File: config.mk
export PLATFORM = asap7
export DESIGN_NAME = rectify_sequencer
export DESIGN_NICKNAME = d
export VERILOG_FILES = /design/src/rtl/rectify_sequencer.sv
export SDC_FILE = /design/constraint.sdc
export NUM_CORES = 1
export LEC_CHECK = 0
export BUFFER_PORTS_ARGS = -buffer_cell BUFx2_ASAP7_75t_R
export CAP_MARGIN = 40
export CORE_MARGIN = 1.2
export CORE_UTILIZATION = 58
export CORNER = BC
export DETAILED_ROUTE_END_ITERATION = 16
export PLACE_DENSITY = 0.95
export SLEW_MARGIN = 20
export SYNTH_ARGS = -nofsm -noshare
export SYNTH_HDL_FRONTEND = slang
export SYNTH_SLANG_ARGS = --single-unit
File: constraint.sdc
# times in ps, capacitances in fF
create_clock -name clk -period 650 [get_ports clk]
set_clock_uncertainty 15 [all_clocks]
set_input_delay 195 -clock clk [delete_from_list [all_inputs] [get_ports clk]]
set_output_delay 195 -clock clk [all_outputs]
set_load 0.5 [all_outputs]
File: src/rtl/rectify_sequencer.sv
// Frame-level controller for the rectification datapath: accepts a corner quad,
// holds it stable for the parameter solver, then sequences latch, transform and bank swap.
module rectify_sequencer #(
    parameter int SETTLE_CYCLES  = 8,
    parameter int TIMEOUT_CYCLES = 200_000_000,
    parameter int XMAX           = 639,
    parameter int YMAX           = 479
) (
    input  logic       clk,
    input  logic       reset_n,
    input  logic       corners_valid,
    output logic       corners_ready,
    input  logic [9:0] x1_in,
    input  logic [9:0] x2_in,
    input  logic [9:0] x3_in,
    input  logic [9:0] x4_in,
    input  logic [8:0] y1_in,
    input  logic [8:0] y2_in,
    input  logic [8:0] y3_in,
    input  logic [8:0] y4_in,
    output logic [9:0] x1_out,
    output logic [9:0] x2_out,
    output logic [9:0] x3_out,
    output logic [9:0] x4_out,
    output logic [8:0] y1_out,
    output logic [8:0] y2_out,
    output logic [8:0] y3_out,
    output logic [8:0] y4_out,
    output logic       params_latch,
    output logic       xform_start,
    input  logic       xform_done,
    output logic       bank_sel,
    output logic       busy,
    output logic       frame_valid,
    output logic       err_range,
    output logic       err_timeout
);

    localparam int CNT_W = $clog2(SETTLE_CYCLES + 1);
    localparam int TMO_W = $clog2(TIMEOUT_CYCLES);

    localparam logic [CNT_W-1:0] CNT_INIT = CNT_W'(SETTLE_CYCLES - 1);
    localparam logic [TMO_W-1:0] TMO_LAST = TMO_W'(TIMEOUT_CYCLES - 1);
    localparam logic [9:0]       X_LIMIT  = 10'(XMAX);
    localparam logic [8:0]       Y_LIMIT  = 9'(YMAX);

    typedef enum logic [2:0] {
        IDLE,
        SETTLE,
        LATCH,
        START,
        WAIT_LOW,
        RUN,
        SWAP
    } state_t;

    state_t           state;
    state_t           state_next;
    logic [CNT_W-1:0] cnt;
    logic [TMO_W-1:0] tmo;
    logic             accept;
    logic             in_range;
    logic             tmo_expired;

    assign in_range = (x1_in <= X_LIMIT) && (x2_in <= X_LIMIT) &&
                      (x3_in <= X_LIMIT) && (x4_in <= X_LIMIT) &&
                      (y1_in <= Y_LIMIT) && (y2_in <= Y_LIMIT) &&
                      (y3_in <= Y_LIMIT) && (y4_in <= Y_LIMIT);

    assign accept      = corners_valid && (state == IDLE);
    assign tmo_expired = (tmo == TMO_LAST);

    always_ff @(posedge clk or negedge reset_n) begin
        if (!reset_n) begin
            state <= IDLE;
        end else begin
            state <= state_next;
        end
    end

    // A done level seen in RUN beats a timeout expiring in the same cycle.
    always_comb begin
        state_next    = state;
        corners_ready = 1'b0;
        busy          = 1'b1;
        params_latch  = 1'b0;
        xform_start   = 1'b0;
        frame_valid   = 1'b0;
        err_timeout   = 1'b0;
        case (state)
            IDLE: begin
                corners_ready = 1'b1;
                busy          = 1'b0;
                if (corners_valid && in_range) begin
                    state_next = SETTLE;
                end
            end
            SETTLE: begin
                if (cnt == '0) begin
                    state_next = LATCH;
                end
            end
            LATCH: begin
                params_latch = 1'b1;
                state_next   = START;
            end
            START: begin
                xform_start = 1'b1;
                state_next  = WAIT_LOW;
            end
            WAIT_LOW: begin
                if (tmo_expired) begin
                    err_timeout = 1'b1;
                    state_next  = IDLE;
                end else if (!xform_done) begin
                    state_next = RUN;
                end
            end
            RUN: begin
                if (xform_done) begin
                    state_next = SWAP;
                end else if (tmo_expired) begin
                    err_timeout = 1'b1;
                    state_next  = IDLE;
                end
            end
            SWAP: begin
                frame_valid = 1'b1;
                state_next  = IDLE;
            end
            default: begin
                state_next = IDLE;
            end
        endcase
    end

    // Corners are captured only on an accepted in-range quad and stay frozen until the next one.
    always_ff @(posedge clk or negedge reset_n) begin
        if (!reset_n) begin
            x1_out <= '0;
            x2_out <= '0;
            x3_out <= '0;
            x4_out <= '0;
            y1_out <= '0;
            y2_out <= '0;
            y3_out <= '0;
            y4_out <= '0;
        end else if (accept && in_range) begin
            x1_out <= x1_in;
            x2_out <= x2_in;
            x3_out <= x3_in;
            x4_out <= x4_in;
            y1_out <= y1_in;
            y2_out <= y2_in;
            y3_out <= y3_in;
            y4_out <= y4_in;
        end
    end

    always_ff @(posedge clk or negedge reset_n) begin
        if (!reset_n) begin
            cnt <= '0;
        end else if (accept && in_range) begin
            cnt <= CNT_INIT;
        end else if (state == SETTLE && cnt != '0) begin
            cnt <= cnt - 1'b1;
        end
    end

    // The timeout counter never wraps: both waiting states leave when it reaches its last value.
    always_ff @(posedge clk or negedge reset_n) begin
        if (!reset_n) begin
            tmo <= '0;
        end else if (state == START) begin
            tmo <= '0;
        end else if (state == WAIT_LOW || state == RUN) begin
            tmo <= tmo + 1'b1;
        end
    end

    always_ff @(posedge clk or negedge reset_n) begin
        if (!reset_n) begin
            bank_sel  <= 1'b0;
            err_range <= 1'b0;
        end else begin
            err_range <= accept && !in_range;
            if (state == SWAP) begin
                bank_sel <= ~bank_sel;
            end
        end
    end

endmodule

# Yosys cells after proc, flatten, opt, wreduce, memory -nomap -nowiden
# Cells that the tools add are included.
[word_totals]
regBits = 113
latch_bits = 0
ramBits = 0
rom_bits = 0
input_bits = 80
out_inout_bits = 84
word_cells = 74
n_memories = 0
[op_classes]
addsub = 2
multipliers = 0
div_mod_pow = 0
n_lt_le_gt_ge = 8
eq_ne = 11
n_shift = 0
mux = 19
n_bitwise = 1
n_reduce_logical = 20
[op_table]
columns = ["cell", "count"]
rows = [
  ["$mux 28", 2],
  ["$le 10x10->1 const B", 4],
  ["$le 9x9->1 const B", 4],
  ["$add 28x1->28 const B", 1],
  ["$eq 28x28->1 const B", 1],
  ["$mux 3", 6],
  ["$pmux 3 s6", 1],
  ["$logic_and 1x1->1", 12],
  ["$eq 3x3->1 const B", 3],
  ["$mux 4", 2],
  ["$mux 1", 7],
  ["$eq 3x2->1 const B", 2],
  ["$ne 3x3->1 const B", 2],
  ["$logic_not 4->1", 1],
  ["$reduce_and 4->1", 1],
  ["$reduce_bool 2->1", 2],
  ["$reduce_bool 4->1", 1],
  ["$sub 4x1->4 const B", 1],
  ["$eq 3x1->1 const B", 1],
  ["$logic_not 3->1", 1],
  ["$ne 2x1->1 const B", 1],
  ["$ne 2x2->1 const B", 1],
  ["$pmux 1 s2", 1],
  ["$logic_not 1->1", 1],
  ["other kinds (2)", 2],
]

# Logic depth before layout (Yosys ltp)
# Gate-level depths: netlist of the first run.
[depth]
word_depth = 11
ltp_mapped = 8
mapped_depth_nobuf = 5

# Least setup slack after synthesis of the first run
# OpenSTA, ideal clock, no wires.
[synth_timing]
kind = "input to output"
start = "input xform_done"
end = "output err_timeout"
arrival_time_ps = 238.5
t_required_ps = 440.0
setup_slack_ps = 201.5
cell_stages = 3
cell_sequence = "AO21x1 -> OR4x1 -> INVx1"
[synth_between]
elab_chain_len = 2
[synth_rtl]
columns = ["element", "line_no", "text"]
rows = [
  ["start, declared", "31", "input logic xform_done,"],
  ["$mux 1", "120", "if (xform_done) begin"],
  ["$pmux 1 s2", "90", "case (state)"],
  ["end, declared", "36", "output logic err_timeout"],
]
# Every way passes these cells.

# Final worst setup path of the first run
# Ends and elaborated chain as after synthesis.

==> results of run 1 <==
## power by group
group / internal [W] / switching, W / leakage, nW
Combinational: 0.000300 / 0.000201 / 35.7
Sequential: 0.000382 / 0.0000534 / 12.1
Clock: 0.000206 / 0.000112 / 4.83
## logic make-up after synthesis
family	count (synthesis)	share of synthesized area (%)
DFF	113	52.9
AOI/OAI and AO/OA	125	14.9
and+or+nand+nor	190	21.6
xor gates and xnor gates	8	1.58
buffers and inverters	139	9.03
other	1	0.0540
## final timing paths
| kind | from | to | slack (ps) | cells after the start |
|---|---|---|---|---|
| worst max-delay path | xform_done | err_timeout | 169 | 5 |
| min in group asynchronous | reset_n | y3_out[1] | 128 | 1 |
| max in group asynchronous | reset_n | y4_out[2] | 414 | 2 |
| worst min register to register | cnt[3] | cnt[3] | 26 | 1 |
| worst min-delay path | cnt[3] | cnt[3] | 26 | 1 |
| worst max register to register | state[0] | x4_out[7] | 357 | 6 |
## registers in the layout, summed over array words and instances, names as in the netlist
signal and count:
state 3, y2_out 9, y4_out 9, tmo 28
bank_sel 1, cnt 4, x3_out 10, x1_out 10
y3_out 9, x2_out 10, y1_out 9, x4_out 10
err_range 1
## cell usage after synthesis
| cell type | instances |
|---|---|
| NAND3x1_ASAP7_75t_R | 1 |
| XOR2x2_ASAP7_75t_R | 3 |
| BUFx3_ASAP7_75t_R | 4 |
| AO221x1_ASAP7_75t_R | 1 |
| AO32x1_ASAP7_75t_R | 1 |
| AO21x2_ASAP7_75t_R | 4 |
| DFFASRHQNx1_ASAP7_75t_R | 113 |
| INVx1_ASAP7_75t_R | 112 |
| OR2x2_ASAP7_75t_R | 9 |
| BUFx2_ASAP7_75t_R | 16 |
| AND2x2_ASAP7_75t_R | 85 |
| OR5x1_ASAP7_75t_R | 4 |
| AND4x1_ASAP7_75t_R | 9 |
| AND5x1_ASAP7_75t_R | 2 |
| AND3x1_ASAP7_75t_R | 14 |
| OR3x1_ASAP7_75t_R | 16 |
| AO21x1_ASAP7_75t_R | 93 |
| OR4x2_ASAP7_75t_R | 1 |
| OA211x2_ASAP7_75t_R | 13 |
| NOR2x1_ASAP7_75t_R | 22 |
| TIEHIx1_ASAP7_75t_R | 1 |
| BUFx4f_ASAP7_75t_R | 2 |
| OAI21x1_ASAP7_75t_R | 5 |
| AOI22x1_ASAP7_75t_R | 1 |
| OR4x1_ASAP7_75t_R | 19 |
| AND3x4_ASAP7_75t_R | 1 |
| NAND2x1_ASAP7_75t_R | 6 |
| AOI211x1_ASAP7_75t_R | 2 |
| OA21x2_ASAP7_75t_R | 4 |
| BUFx6f_ASAP7_75t_R | 4 |
| XNOR2x2_ASAP7_75t_R | 5 |
| AO31x2_ASAP7_75t_R | 1 |
| INVx4_ASAP7_75t_R | 1 |
| NOR3x1_ASAP7_75t_R | 1 |
## worst register-to-register path, stage by stage (launching register included)
cell and delay [ps]:
DFFASRHQNx1_ASAP7_75t_R 70, AND3x4_ASAP7_75t_R 34, INVx4_ASAP7_75t_R 7, OR4x2_ASAP7_75t_R 65, BUFx16f_ASAP7_75t_R 36, AND2x2_ASAP7_75t_R 44, AO21x1_ASAP7_75t_R 16
## cell type report
cell class	count	area, um2	share of cell area, %
tap	86	2.51	2.40
multi-input combinational	323	30.8	29.5
tie	113	4.94	4.74
sequential	113	42.8	41.0
clock inverter	6	0.525	0.503
timing repair buffer	167	13.0	12.4
clock buffer	25	4.74	4.54
inverter	113	4.99	4.78
## per-stage QoR
step                std cells  hold WS, ps  instance area [um2]
finish                    946         26.4                  104
CTS                       945         26.3                  104
detailed placement        914         25.9                 98.8
global route              946         27.4                  104
global placement          912         25.6                 98.1
floorplan                 688         24.0                 85.9
## per-layer routing
metal	share of wire (%)	up-vias	GRT usage [%]
M7	0	-	0
M6	0.11	0	0
M5	7.1	2	4.91
M4	16	115	6.65
M3	47	555	21.3
M2	30	3164	21.5
M1	-	2284	-
## cell usage in the layout, fill, tap and decap left out, types with 2 or more instances in the layout
cell type,n
OR3x1_ASAP7_75t_R,16
AO21x2_ASAP7_75t_R,4
AOI211x1_ASAP7_75t_R,2
INVx1_ASAP7_75t_R,112
DFFASRHQNx1_ASAP7_75t_R,113
OAI21x1_ASAP7_75t_R,5
INVx3_ASAP7_75t_R,2
OR2x2_ASAP7_75t_R,9
OA21x2_ASAP7_75t_R,4
NAND2x1_ASAP7_75t_R,6
AND5x1_ASAP7_75t_R,2
AND4x1_ASAP7_75t_R,9
BUFx8_ASAP7_75t_R,3
BUFx16f_ASAP7_75t_R,3
TIEHIx1_ASAP7_75t_R,113
OR5x1_ASAP7_75t_R,4
XNOR2x2_ASAP7_75t_R,5
AND3x1_ASAP7_75t_R,13
NOR2x1_ASAP7_75t_R,22
AND2x2_ASAP7_75t_R,85
XOR2x2_ASAP7_75t_R,3
INVx4_ASAP7_75t_R,3
BUFx2_ASAP7_75t_R,165
INVx5_ASAP7_75t_R,2
AO21x1_ASAP7_75t_R,93
OR4x1_ASAP7_75t_R,19
BUFx10_ASAP7_75t_R,16
OA211x2_ASAP7_75t_R,13
BUFx12_ASAP7_75t_R,3
==> metrics.yaml, run 1 <==
clk_latency_ps: 61
critPathSlowestCell: "OR4x1_ASAP7_75t_R"
max_freq_mhz: 2080
syn_area_um2: 81.0
nNetsFinal: 928
gp_routability_congestion: 0.559
vdd_ir_drop_max_v: 0.00540
post-route-worst-setup-slack_ps: 169
global_route_usage_sum_pct: 10.9
route.layer.m2.wl_um: 520
max-slew-margin-rel_pct: 55.4
ys_seq_area_share_pct: 52.9
numPortBuffers: 163
core_um2: 137
number_of_diodes: 0
drt_first_pass_iters: 4
ctsHtreeMaxLevel: 4
cts_inserted_buffers: 17
n_fill_cell: 601
routed_length_per_instance_um: 1.86
dieWidth_um: 14.2
number_of_global_route_vias_before_repair: 5900
share_of_the_clock_period_used_by_the_worst_path_after_layout_pct: 73.9
cts_resized: 0
detailedPlace.worstSlack_ps: 170
initial_core_util_pct: 59.3
slew_violations: 0
yosys_warnings: 1
fp-row-count: 43
report.final.setup_viol: 0
p_per_area_mw_per_mm2: 12000
synth_top_cell_area_share_pct: 52.9
io_pins: 164
timing.setup.critical_path_class: "primary input to output port"
hold_path.class: "flip-flop to flip-flop"
dr_wl_m4_um: 281
layout-drive-gt1-share_pct: 37.9
die-height_um: 14.2
slowest_delay_ps: 26
finalCoreUtilization_pct: 76.4
ys_ff_latch: 113
max_slew.worst_pin.slew_ps: 143
cts_root_buffer: "BUFx4_ASAP7_75t_R"
yosysTopAreaCell: "DFFASRHQNx1_ASAP7_75t_R"
design_power_total_w: 0.00126
wl_m3_um: 828
setup_repair_after_global_routing_missed_its_margin: "false"
wire_length_of_the_first_global_routing_pass_um: 2790
outcome: "finished, final reports clean"
floorplan.die_area_um2: 202
detail_route.wirelength_um: 1760
crit_required_ps: 440
critPathArrivalTime_ps: 271
post_synth_inst_count: 576
dp_hpwl_um: 1310
clkSlewWorstSetupHoldPaths_ps: 11
tritoncts: "built"
timing.critical_path.buf_inv: 3
initialDrtViolationCount: 175
grt_max_degree: 59
cellLeakagePower_nw: 52.6
synthesis.area_per_instance_um2: 0.141
cts-hold-fix-buffers: 0
grt_remaining_overflow: 0
worstPathCellList: "BUFx2, AO21x1, OR4x1, INVx1, BUFx2"
sink_count: 113
synth_top_cells_by_area: "DFFASRHQNx1_ASAP7_75t_R, AO21x1_ASAP7_75t_R, AND2x2_ASAP7_75t_R"
post_drt_antenna_nets: 0
clock_path_buffers: 2
critical_path_peak_fanout: 4
yosys.cell_types.count: 34
cts_setup_buffers: 0
finalSetupTns_ps: 0
detailroute.via_count: 6120
worstSetupStartpointType: "primary input"
drv.max_cap_violation_count: 0
cp_top_family: "buffers and inverters"
layout_min_cycle_time_ps: 481
vias_per_cell: 6.47
endpoint_kind: "output port"
syn_to_layout_area_delta_pct: 28.8
route.detailed.drc: 0
path_common_cell: "BUFx2_ASAP7_75t_R"
hold_viol_final: 0
Power figures use the tool's default switching activity.
==> run 2: changes to the inputs <==
- ABC_AREA: unset -> 1
- CORE_UTILIZATION: 58 -> 50
- PLACE_DENSITY: 0.95 -> 0.88
- clock period: 650 -> 440 ps (I/O delays scaled with it)
==> run 2 against run 1 <==
Cell count increased by 10%. Cell area grew 7.3%. Critical path type is now flip-flop to output port. Critical endpoint unchanged. Combinational power increased by 35%. Hold slack got worse by 2.9 ps. Sequential share of layout area fell by 2.8 points. Setup slack worse by 130 ps.
==> metrics.yaml, run 2 <==
outcome: "finished, final reports clean"  # unchanged
timing.setup.critical_path_class: "flip-flop to output port"  # was primary input to output port
drv.max_cap_violation_count: 0  # unchanged
max_flop_register: "tmo"  # unchanged
cp_top_family: "simple AND/OR/NAND/NOR gates"  # was buffers and inverters
post_drt_antenna_nets: 0  # unchanged
reg2reg_slack_ps: 150  # was 357 ps
yosysTopAreaCell: "DFFASRHQNx1_ASAP7_75t_R"  # unchanged
drt_first_pass_iters: 4  # unchanged
worstPathCellList: "INVx5, NOR2x2, AND3x1, AO21x1, AND3x1, BUFx2"  # was BUFx2, AO21x1, OR4x1, INVx1, BUFx2
footprint_of_the_multi_input_gates_um2: 37.8  # was 30.8 um2
dr_wl_m4_um: 281  # unchanged
clk_latency_ps: 65  # was 61 ps
routed_length_per_instance_um: 1.76  # was 1.86 um
syn_area_um2: 88.9  # was 81.0 um2
timing.critical_path.buf_inv: 2  # was 3
cts_setup_buffers: 0  # unchanged
cts-hold-fix-buffers: 0  # unchanged
grt_max_degree: 42  # was 59
area_of_all_sequential_standard_cells_um2: 42.8  # unchanged
largest_register_ff_count: 28  # unchanged
ys_ff_latch: 113  # unchanged
max_slew.worst_pin.slew_ps: 147  # was 143 ps
sink_count: 113  # unchanged
global_route_usage_sum_pct: 8.93  # was 10.9%
wire_length_of_the_first_global_routing_pass_um: 2850  # was 2790 um
layout_min_cycle_time_ps: 401
critical_path.reg2reg.startpoint: "state[2]"  # was state[0]
layout_commonest_cell: "BUFx2_ASAP7_75t_R"  # unchanged
p_per_area_mw_per_mm2: 16600  # was 12,000 mW/mm2
die-height_um: 15.7  # was 14.2 um
hold_path.class: "flip-flop to flip-flop"  # unchanged
fp-row-count: 48  # was 43
crit_required_ps: 293  # was 440 ps
slew_violations: 0  # unchanged
nNetsFinal: 1012  # was 928
hold_viol_final: 0  # unchanged
clkSlewWorstSetupHoldPaths_ps: 11  # about the same
gp_routability_congestion: 0.573  # was 0.559
io_pins: 164  # unchanged
initialDrtViolationCount: 183  # was 175
share_of_the_clock_period_used_by_the_worst_path_after_layout_pct: 91.0
hold_slack_ps: 23.5  # was 26.4 ps
max_freq_mhz: 2500
floorplan.die_area_um2: 248  # was 202 um2
setup.worst_path.start: "state[1]"  # was xform_done
synthesis.area_per_instance_um2: 0.136  # was 0.141 um2
vias_per_cell: 6.18  # was 6.47
max-slew-margin-rel_pct: 53.9  # was 55.4%
path_common_cell: "AND3x1_ASAP7_75t_R"  # was BUFx2_ASAP7_75t_R
ys_dominant_reg_cell: "DFFASRHQNx1_ASAP7_75t_R"  # unchanged
yosys_warnings: 1  # unchanged
grt_remaining_overflow: 0  # unchanged
endpoint_kind: "output port"  # unchanged
core_um2: 172  # was 137 um2
worstSetupStartpointType: "flip-flop"  # was primary input
layout-drive-gt1-share_pct: 27.8  # was 37.9%
detail_route.wirelength_um: 1830  # was 1760 um
initial_core_util_pct: 51.6  # was 59.3%
synth_top_cell_area_share_pct: 48.2  # was 52.9%
clock_path_buffers: 2  # unchanged
final_cell_mix: "BUFx2_ASAP7_75t_R, NOR2x1_ASAP7_75t_R, INVx1_ASAP7_75t_R, DFFASRHQNx1_ASAP7_75t_R, TIEHIx1_ASAP7_75t_R"  # was BUFx2_ASAP7_75t_R, DFFASRHQNx1_ASAP7_75t_R, TIEHIx1_ASAP7_75t_R, INVx1_ASAP7_75t_R, AO21x1_ASAP7_75t_R
route.detailed.drc: 0  # unchanged
dp_hpwl_um: 1410  # was 1310 um
finalSetupTns_ps: 0  # unchanged
ys_seq_area_share_pct: 48.2  # was 52.9%
dieWidth_um: 15.7  # was 14.2 um
critical_path_peak_fanout: 13  # was 4
syn_to_layout_area_delta_pct: 26.0  # was 28.8%
critPathArrivalTime_ps: 254  # was 271 ps
cts_root_buffer: "BUFx4_ASAP7_75t_R"  # unchanged
wl_m3_um: 840  # was 828 um
synth_top_cells_by_area: "DFFASRHQNx1_ASAP7_75t_R, NOR2x1_ASAP7_75t_R, AO21x1_ASAP7_75t_R"  # was DFFASRHQNx1_ASAP7_75t_R, AO21x1_ASAP7_75t_R, AND2x2_ASAP7_75t_R
post_synth_inst_count: 654  # was 576
report.final.setup_viol: 0  # unchanged
tritoncts: "built"  # unchanged
worst_setup_path_endpoint: "err_timeout"  # unchanged
ctsHtreeMaxLevel: 4  # unchanged
synth_top_cells_by_count: "NOR2x1_ASAP7_75t_R, INVx1_ASAP7_75t_R, DFFASRHQNx1_ASAP7_75t_R"  # was DFFASRHQNx1_ASAP7_75t_R, INVx1_ASAP7_75t_R, AO21x1_ASAP7_75t_R
yosys.cell_types.count: 32  # was 34
numPortBuffers: 163  # unchanged
n_fill_cell: 829  # was 601
cellLeakagePower_nw: 53.3  # was 52.6 nW
detailroute.via_count: 6432  # was 6,120
slowest_delay_ps: 63  # was 26 ps
reg2reg_depth: 8  # was 6
number_of_cells_on_the_critical_path: 6  # was 5
setup_repair_after_global_routing_missed_its_margin: "false"  # unchanged
timing.rr.end: "x1_out[5]"  # was x4_out[7]
route.layer.m2.wl_um: 611  # was 520 um
number_of_diodes: 0  # unchanged
asyncSetResetFlopFracSynth_pct: 100  # unchanged
synth_most_common_cell: "NOR2x1_ASAP7_75t_R"  # was DFFASRHQNx1_ASAP7_75t_R
cts_inserted_buffers: 17  # unchanged
critPathSlowestCell: "DFFASRHQNx1_ASAP7_75t_R"  # was OR4x1_ASAP7_75t_R
number_of_global_route_vias_before_repair: 5852  # was 5,900
cts_resized: 0  # unchanged
vdd_ir_drop_max_v: 0.00450  # was 0.00540 V
==> run 2: area by class of cell <==
type | count | share of cell area, %
inverters | 121 | 4.85
flip-flops and latches | 113 | 38.2
clock inverters | 9 | 0.729
tie cells | 113 | 4.41
clock buffers | 23 | 4.01
well taps | 96 | 2.50
repair buffers | 173 | 11.5
multi-input cells | 393 | 33.7
==> run 2: worst min-delay path by stage <==
| stage | startpoint | end | slack, ps | depth (start not counted) |
|---|---|---|---|---|
| floorplan | cnt[1] | cnt[1] | 21 | 1 |
| global placement | cnt[1] | cnt[1] | 22 | 1 |
| detailed placement | cnt[1] | cnt[1] | 23 | 1 |
| CTS | cnt[1] | cnt[1] | 23 | 1 |
| global route | cnt[1] | cnt[1] | 24 | 1 |
| finish | cnt[1] | cnt[1] | 24 | 1 |
==> run 2: cells by family (layout without fill, tap and decap cells) <==
| logic type | after synthesis | in the layout | synth area share, % |
|---|---|---|---|
| xor gates and xnor gates | 1 | 1 | 0.180 |
| other | 1 | 113 | 0.0492 |
| buffers and inverters | 147 | 326 | 9.36 |
| and+or+nand+nor | 260 | 260 | 27.7 |
| DFF | 113 | 113 | 48.2 |
| AOI/OAI and AO/OA | 132 | 132 | 14.5 |
==> run 2: power by group <==
group | leakage (nW) | internal (W) | switching (W)
clock | 4.86 | 0.000296 | 0.000177
combinational | 35.5 | 0.000375 | 0.000301
sequential | 12.9 | 0.000581 | 0.000126
==> run 2: per-layer routing <==
layer | up-vias | global-route usage, % | part of all wire [%]
M3 | 451 | 16.9 | 46
M1 | 2464 | - | -
M4 | 91 | 2.88 | 15
M6 | 0 | 0 | 0
M5 | 0 | 3.16 | 5.1
M2 | 3426 | 21.1 | 33
M7 | - | 0 | 0
==> run 2: stage by stage <==
| step | instance area (um2) | setup WS (ps) | instances | util [%] | total power, W |
|---|---|---|---|---|---|
| global placement | 107 | 63.9 | 1009 | 62.0 | 0.00137 |
| finish | 112 | 39.5 | 1041 | 65.1 | 0.00186 |
| detailed placement | 107 | 64.8 | 1009 | 62.0 | 0.00139 |
| CTS | 112 | 41.8 | 1041 | 65.1 | 0.00186 |
| floorplan | 93.8 | 100 | 766 | - | 0.00115 |
| global route | 112 | 29.4 | 1041 | 65.1 | 0.00192 |
==> run 2: worst register-to-register path, stage delays in order (launching register included) <==
cell and delay (ps):
DFFASRHQNx1_ASAP7_75t_R 63, NAND2x2_ASAP7_75t_R 26, NOR2x2_ASAP7_75t_R 15, AND2x4_ASAP7_75t_R 18
INVx2_ASAP7_75t_R 6, NOR2x2_ASAP7_75t_R 40, BUFx6f_ASAP7_75t_R 47, NOR2x1_ASAP7_75t_R 26
AO21x1_ASAP7_75t_R 14
==> run 3: changes to the inputs <==
- CORE_UTILIZATION: 50 -> 51
- CTS_BUF_LIST: unset -> BUFx4_ASAP7_75t_R BUFx8_ASAP7_75t_R
- PLACE_DENSITY: 0.88 -> 0.89
- clock period: 440 -> 345 ps (I/O delays scaled with it)
==> run 3 against run 2 <==
Combinational power increased by 30%. Sequential share of layout area decreased by 0.27 points. Global-route usage increased by 0.20 points. Wire length decreased by 1.3%. Core utilization increased by 1.3 points. First-iteration DRC count increased by 44%. Die area decreased by 1.7%. Critical path type unchanged.
==> metrics.yaml, run 3 (synthesis gave the netlist of run 2 again) <==
global_route_usage_sum_pct: 9.13  # was 8.93%
layout_min_cycle_time_ps: 334
netSwitchingFraction_pct: 34.1  # was 32.5%
worstSetupStartpointType: "flip-flop"  # unchanged
vdd_ir_drop_max_v: 0.00546  # was 0.00450 V
critical_path.reg2reg.startpoint: "state[2]"  # unchanged
worstPathCellList: "NOR2x1, NAND2x1, INVx1, AND3x1, AND3x1, BUFx2"  # was INVx5, NOR2x2, AND3x1, AO21x1, AND3x1, BUFx2
dpl.cell_count: 1006  # was 1,009
number_of_diodes: 0  # unchanged
cts_inserted_buffers: 17  # unchanged
largest_register_ff_count: 28  # unchanged
slew_violations: 0  # unchanged
wl_m3_um: 833  # was 840 um
hold_slack_ps: 22.9  # was 23.5 ps
stdcell_area_um2: 113  # was 112 um2
number_of_global_route_vias_before_repair: 5773  # was 5,852
reg2reg_depth: 8  # unchanged
path_common_cell: "AND3x1_ASAP7_75t_R"  # unchanged
power.sequential.fraction_pct: 39.6  # was 38.1%
worstHoldEndpoint: "cnt[1]"  # unchanged
io_pins: 164  # unchanged
final_cell_mix: "BUFx2_ASAP7_75t_R, NOR2x1_ASAP7_75t_R, INVx1_ASAP7_75t_R, DFFASRHQNx1_ASAP7_75t_R, TIEHIx1_ASAP7_75t_R"  # unchanged
clk_latency_ps: 57  # was 65 ps
setup_repair_after_global_routing_missed_its_margin: "false"  # unchanged
numPortBuffers: 163  # unchanged
net-switching-power_w: 0.000769  # was 0.000604 W
p_per_area_mw_per_mm2: 20000  # was 16,600 mW/mm2
grt_max_degree: 112  # was 42
layout_commonest_cell: "BUFx2_ASAP7_75t_R"  # unchanged
routed_length_per_instance_um: 1.72  # was 1.76 um
tritoncts: "built"  # unchanged
core_um2: 170  # was 172 um2
cellLeakagePower_nw: 54.4  # was 53.3 nW
crit_required_ps: 227  # was 293 ps
endpoint_kind: "output port"  # unchanged
critical_path_peak_fanout: 4  # was 13
cp_top_family: "simple AND/OR/NAND/NOR gates"  # unchanged
clkSlewWorstSetupHoldPaths_ps: 12  # was 11 ps
max_flop_register: "tmo"  # unchanged
detail_route.wirelength_um: 1810  # was 1830 um
critPathSlowestCell: "DFFASRHQNx1_ASAP7_75t_R"  # unchanged
nNetsFinal: 1023  # was 1,012
max-slew-margin-rel_pct: 57.4  # was 53.9%
floorplan.die_area_um2: 243  # was 248 um2
grt_remaining_overflow: 0  # unchanged
share_of_the_clock_period_used_by_the_worst_path_after_layout_pct: 96.9
slowest_delay_ps: 53  # was 63 ps
initialDrtViolationCount: 264  # was 183
timing.critical_path.buf_inv: 2  # unchanged
cts-hold-fix-buffers: 0  # unchanged
wire_length_of_the_first_global_routing_pass_um: 2870  # was 2850 um
ctsHtreeMaxLevel: 4  # unchanged
power.clock.fraction_pct: 21.5  # was 25.5%
critPathArrivalTime_ps: 216  # was 254 ps
hp_start: "cnt[1]"  # unchanged
syn_to_layout_area_delta_pct: 26.9  # was 26.0%
finalCoreUtilization_pct: 66.3  # was 65.1%
route.layer.m2.wl_um: 601  # was 611 um
timing.rr.end: "x4_out[1]"  # was x1_out[5]
place_area_um2: 107  # about the same
report.final.setup_viol: 0  # unchanged
n_fill_cell: 848  # was 829
fp-row-count: 48  # unchanged
dp_hpwl_um: 1370  # was 1410 um
initial_core_util_pct: 52.3  # was 51.6%
finalSetupTns_ps: 0  # unchanged
clock_path_buffers: 2  # unchanged
outcome: "finished, final reports clean"  # unchanged
worst_hold_path.num_cells: 1  # unchanged
layout-drive-gt1-share_pct: 28.8  # was 27.8%
timing.setup.critical_path_class: "flip-flop to output port"  # unchanged
max_slew.worst_pin.slew_ps: 136  # was 147 ps
route.detailed.drc: 0  # unchanged
reg2reg_slack_ps: 77  # was 150 ps
finish.cell_count_without_fillers: 1052  # was 1,041
detailroute.via_count: 6377  # was 6,432
max_freq_mhz: 2990
hold_viol_final: 0  # unchanged
hold_path.class: "flip-flop to flip-flop"  # unchanged
vias_per_cell: 6.06  # was 6.18
die-height_um: 15.6  # was 15.7 um
drv.max_cap_violation_count: 0  # unchanged
post_drt_antenna_nets: 0  # unchanged
cts_root_buffer: "BUFx4_ASAP7_75t_R"  # unchanged
drt_first_pass_iters: 4  # unchanged
dieWidth_um: 15.6  # was 15.7 um
power_report.internal_total_w: 0.00149  # was 0.00125 W
pwr-share-comb_pct: 38.9  # was 36.4%
sink_count: 113  # unchanged
gp_routability_congestion: 0.560  # was 0.573
dr_wl_m4_um: 265  # was 281 um
## run 3: changes by cell type in the layout (fill, tap and decap cells not counted), moves of 2 or more
cell,before,now
INVx2_ASAP7_75t_R,1,3
BUFx8_ASAP7_75t_R,2,17
BUFx12_ASAP7_75t_R,3,0
INVx5_ASAP7_75t_R,5,7
BUFx10_ASAP7_75t_R,16,0
BUFx3_ASAP7_75t_R,7,16
## run 3: layout make-up
class,instances,area (um2),share of cell area (%)
tie,113,4.94,4.38
inverter,121,5.45,4.83
timing repair buffer,184,14.5,12.8
clock buffer,18,3.08,2.73
tap,96,2.80,2.48
multi-input combinational,393,37.8,33.5
sequential,113,42.8,38.0
clock inverter,14,1.47,1.31
## run 3: worst reg2reg max path, stage by stage (launching register included)
cell and delay (ps):
DFFASRHQNx1_ASAP7_75t_R 63, NAND2x2_ASAP7_75t_R 25, NOR2x2_ASAP7_75t_R 15, AND2x4_ASAP7_75t_R 18, INVx2_ASAP7_75t_R 6, NOR2x2_ASAP7_75t_R 13
BUFx6f_ASAP7_75t_R 24, NOR2x1_ASAP7_75t_R 57, AO21x1_ASAP7_75t_R 16
## run 3: routing by layer
layer | global-route usage, % | vias to the layer above | part of all wire [%]
M7 | 0 | - | 0
M6 | 0 | 0 | 0
M5 | 3.86 | 2 | 5.8
M4 | 2.89 | 109 | 15
M3 | 17.2 | 399 | 46
M2 | 21.2 | 3381 | 33
M1 | - | 2486 | -
## run 3: power by group through the flow
| stage | Combinational [W] | Clock [W] | Sequential (W) |
|---|---|---|---|
| floorplan | 0.000575 | 0 | 0.000887 |
| global route | 0.000933 | 0.000507 | 0.000906 |
| finish | 0.000878 | 0.000484 | 0.000895 |
| CTS | 0.000868 | 0.000490 | 0.000899 |
| detailed placement | 0.000865 | 0 | 0.000909 |
| global placement | 0.000851 | 0 | 0.000904 |
## run 3: timing repair
item | 4_1_cts | 5_1_grt
setup buffers | 1 | 12
resized for setup | 0 | 1
endpoints found under the setup margin | 1 | 1
## run 3: stage by stage
stage               setup slack, ps  total power (W)
global placement               26.6          0.00175
finish                         10.8          0.00226
detailed placement             27.3          0.00177
CTS                            3.72          0.00226
global route                  0.417          0.00235
floorplan                      62.5          0.00146
## run 3: how the worst max path moves through the flow
stage                           from  slack, ps  cells after the start          end
final                         tmo[0]         11                      6  err_timeout
after CTS                    tmo[18]          4                      6  err_timeout
after global routing          tmo[0]        0.4                      6  err_timeout
after global placement    xform_done         27                      6  err_timeout
after floorplan           xform_done         62                      4  err_timeout
after detailed placement  xform_done         27                      6  err_timeout
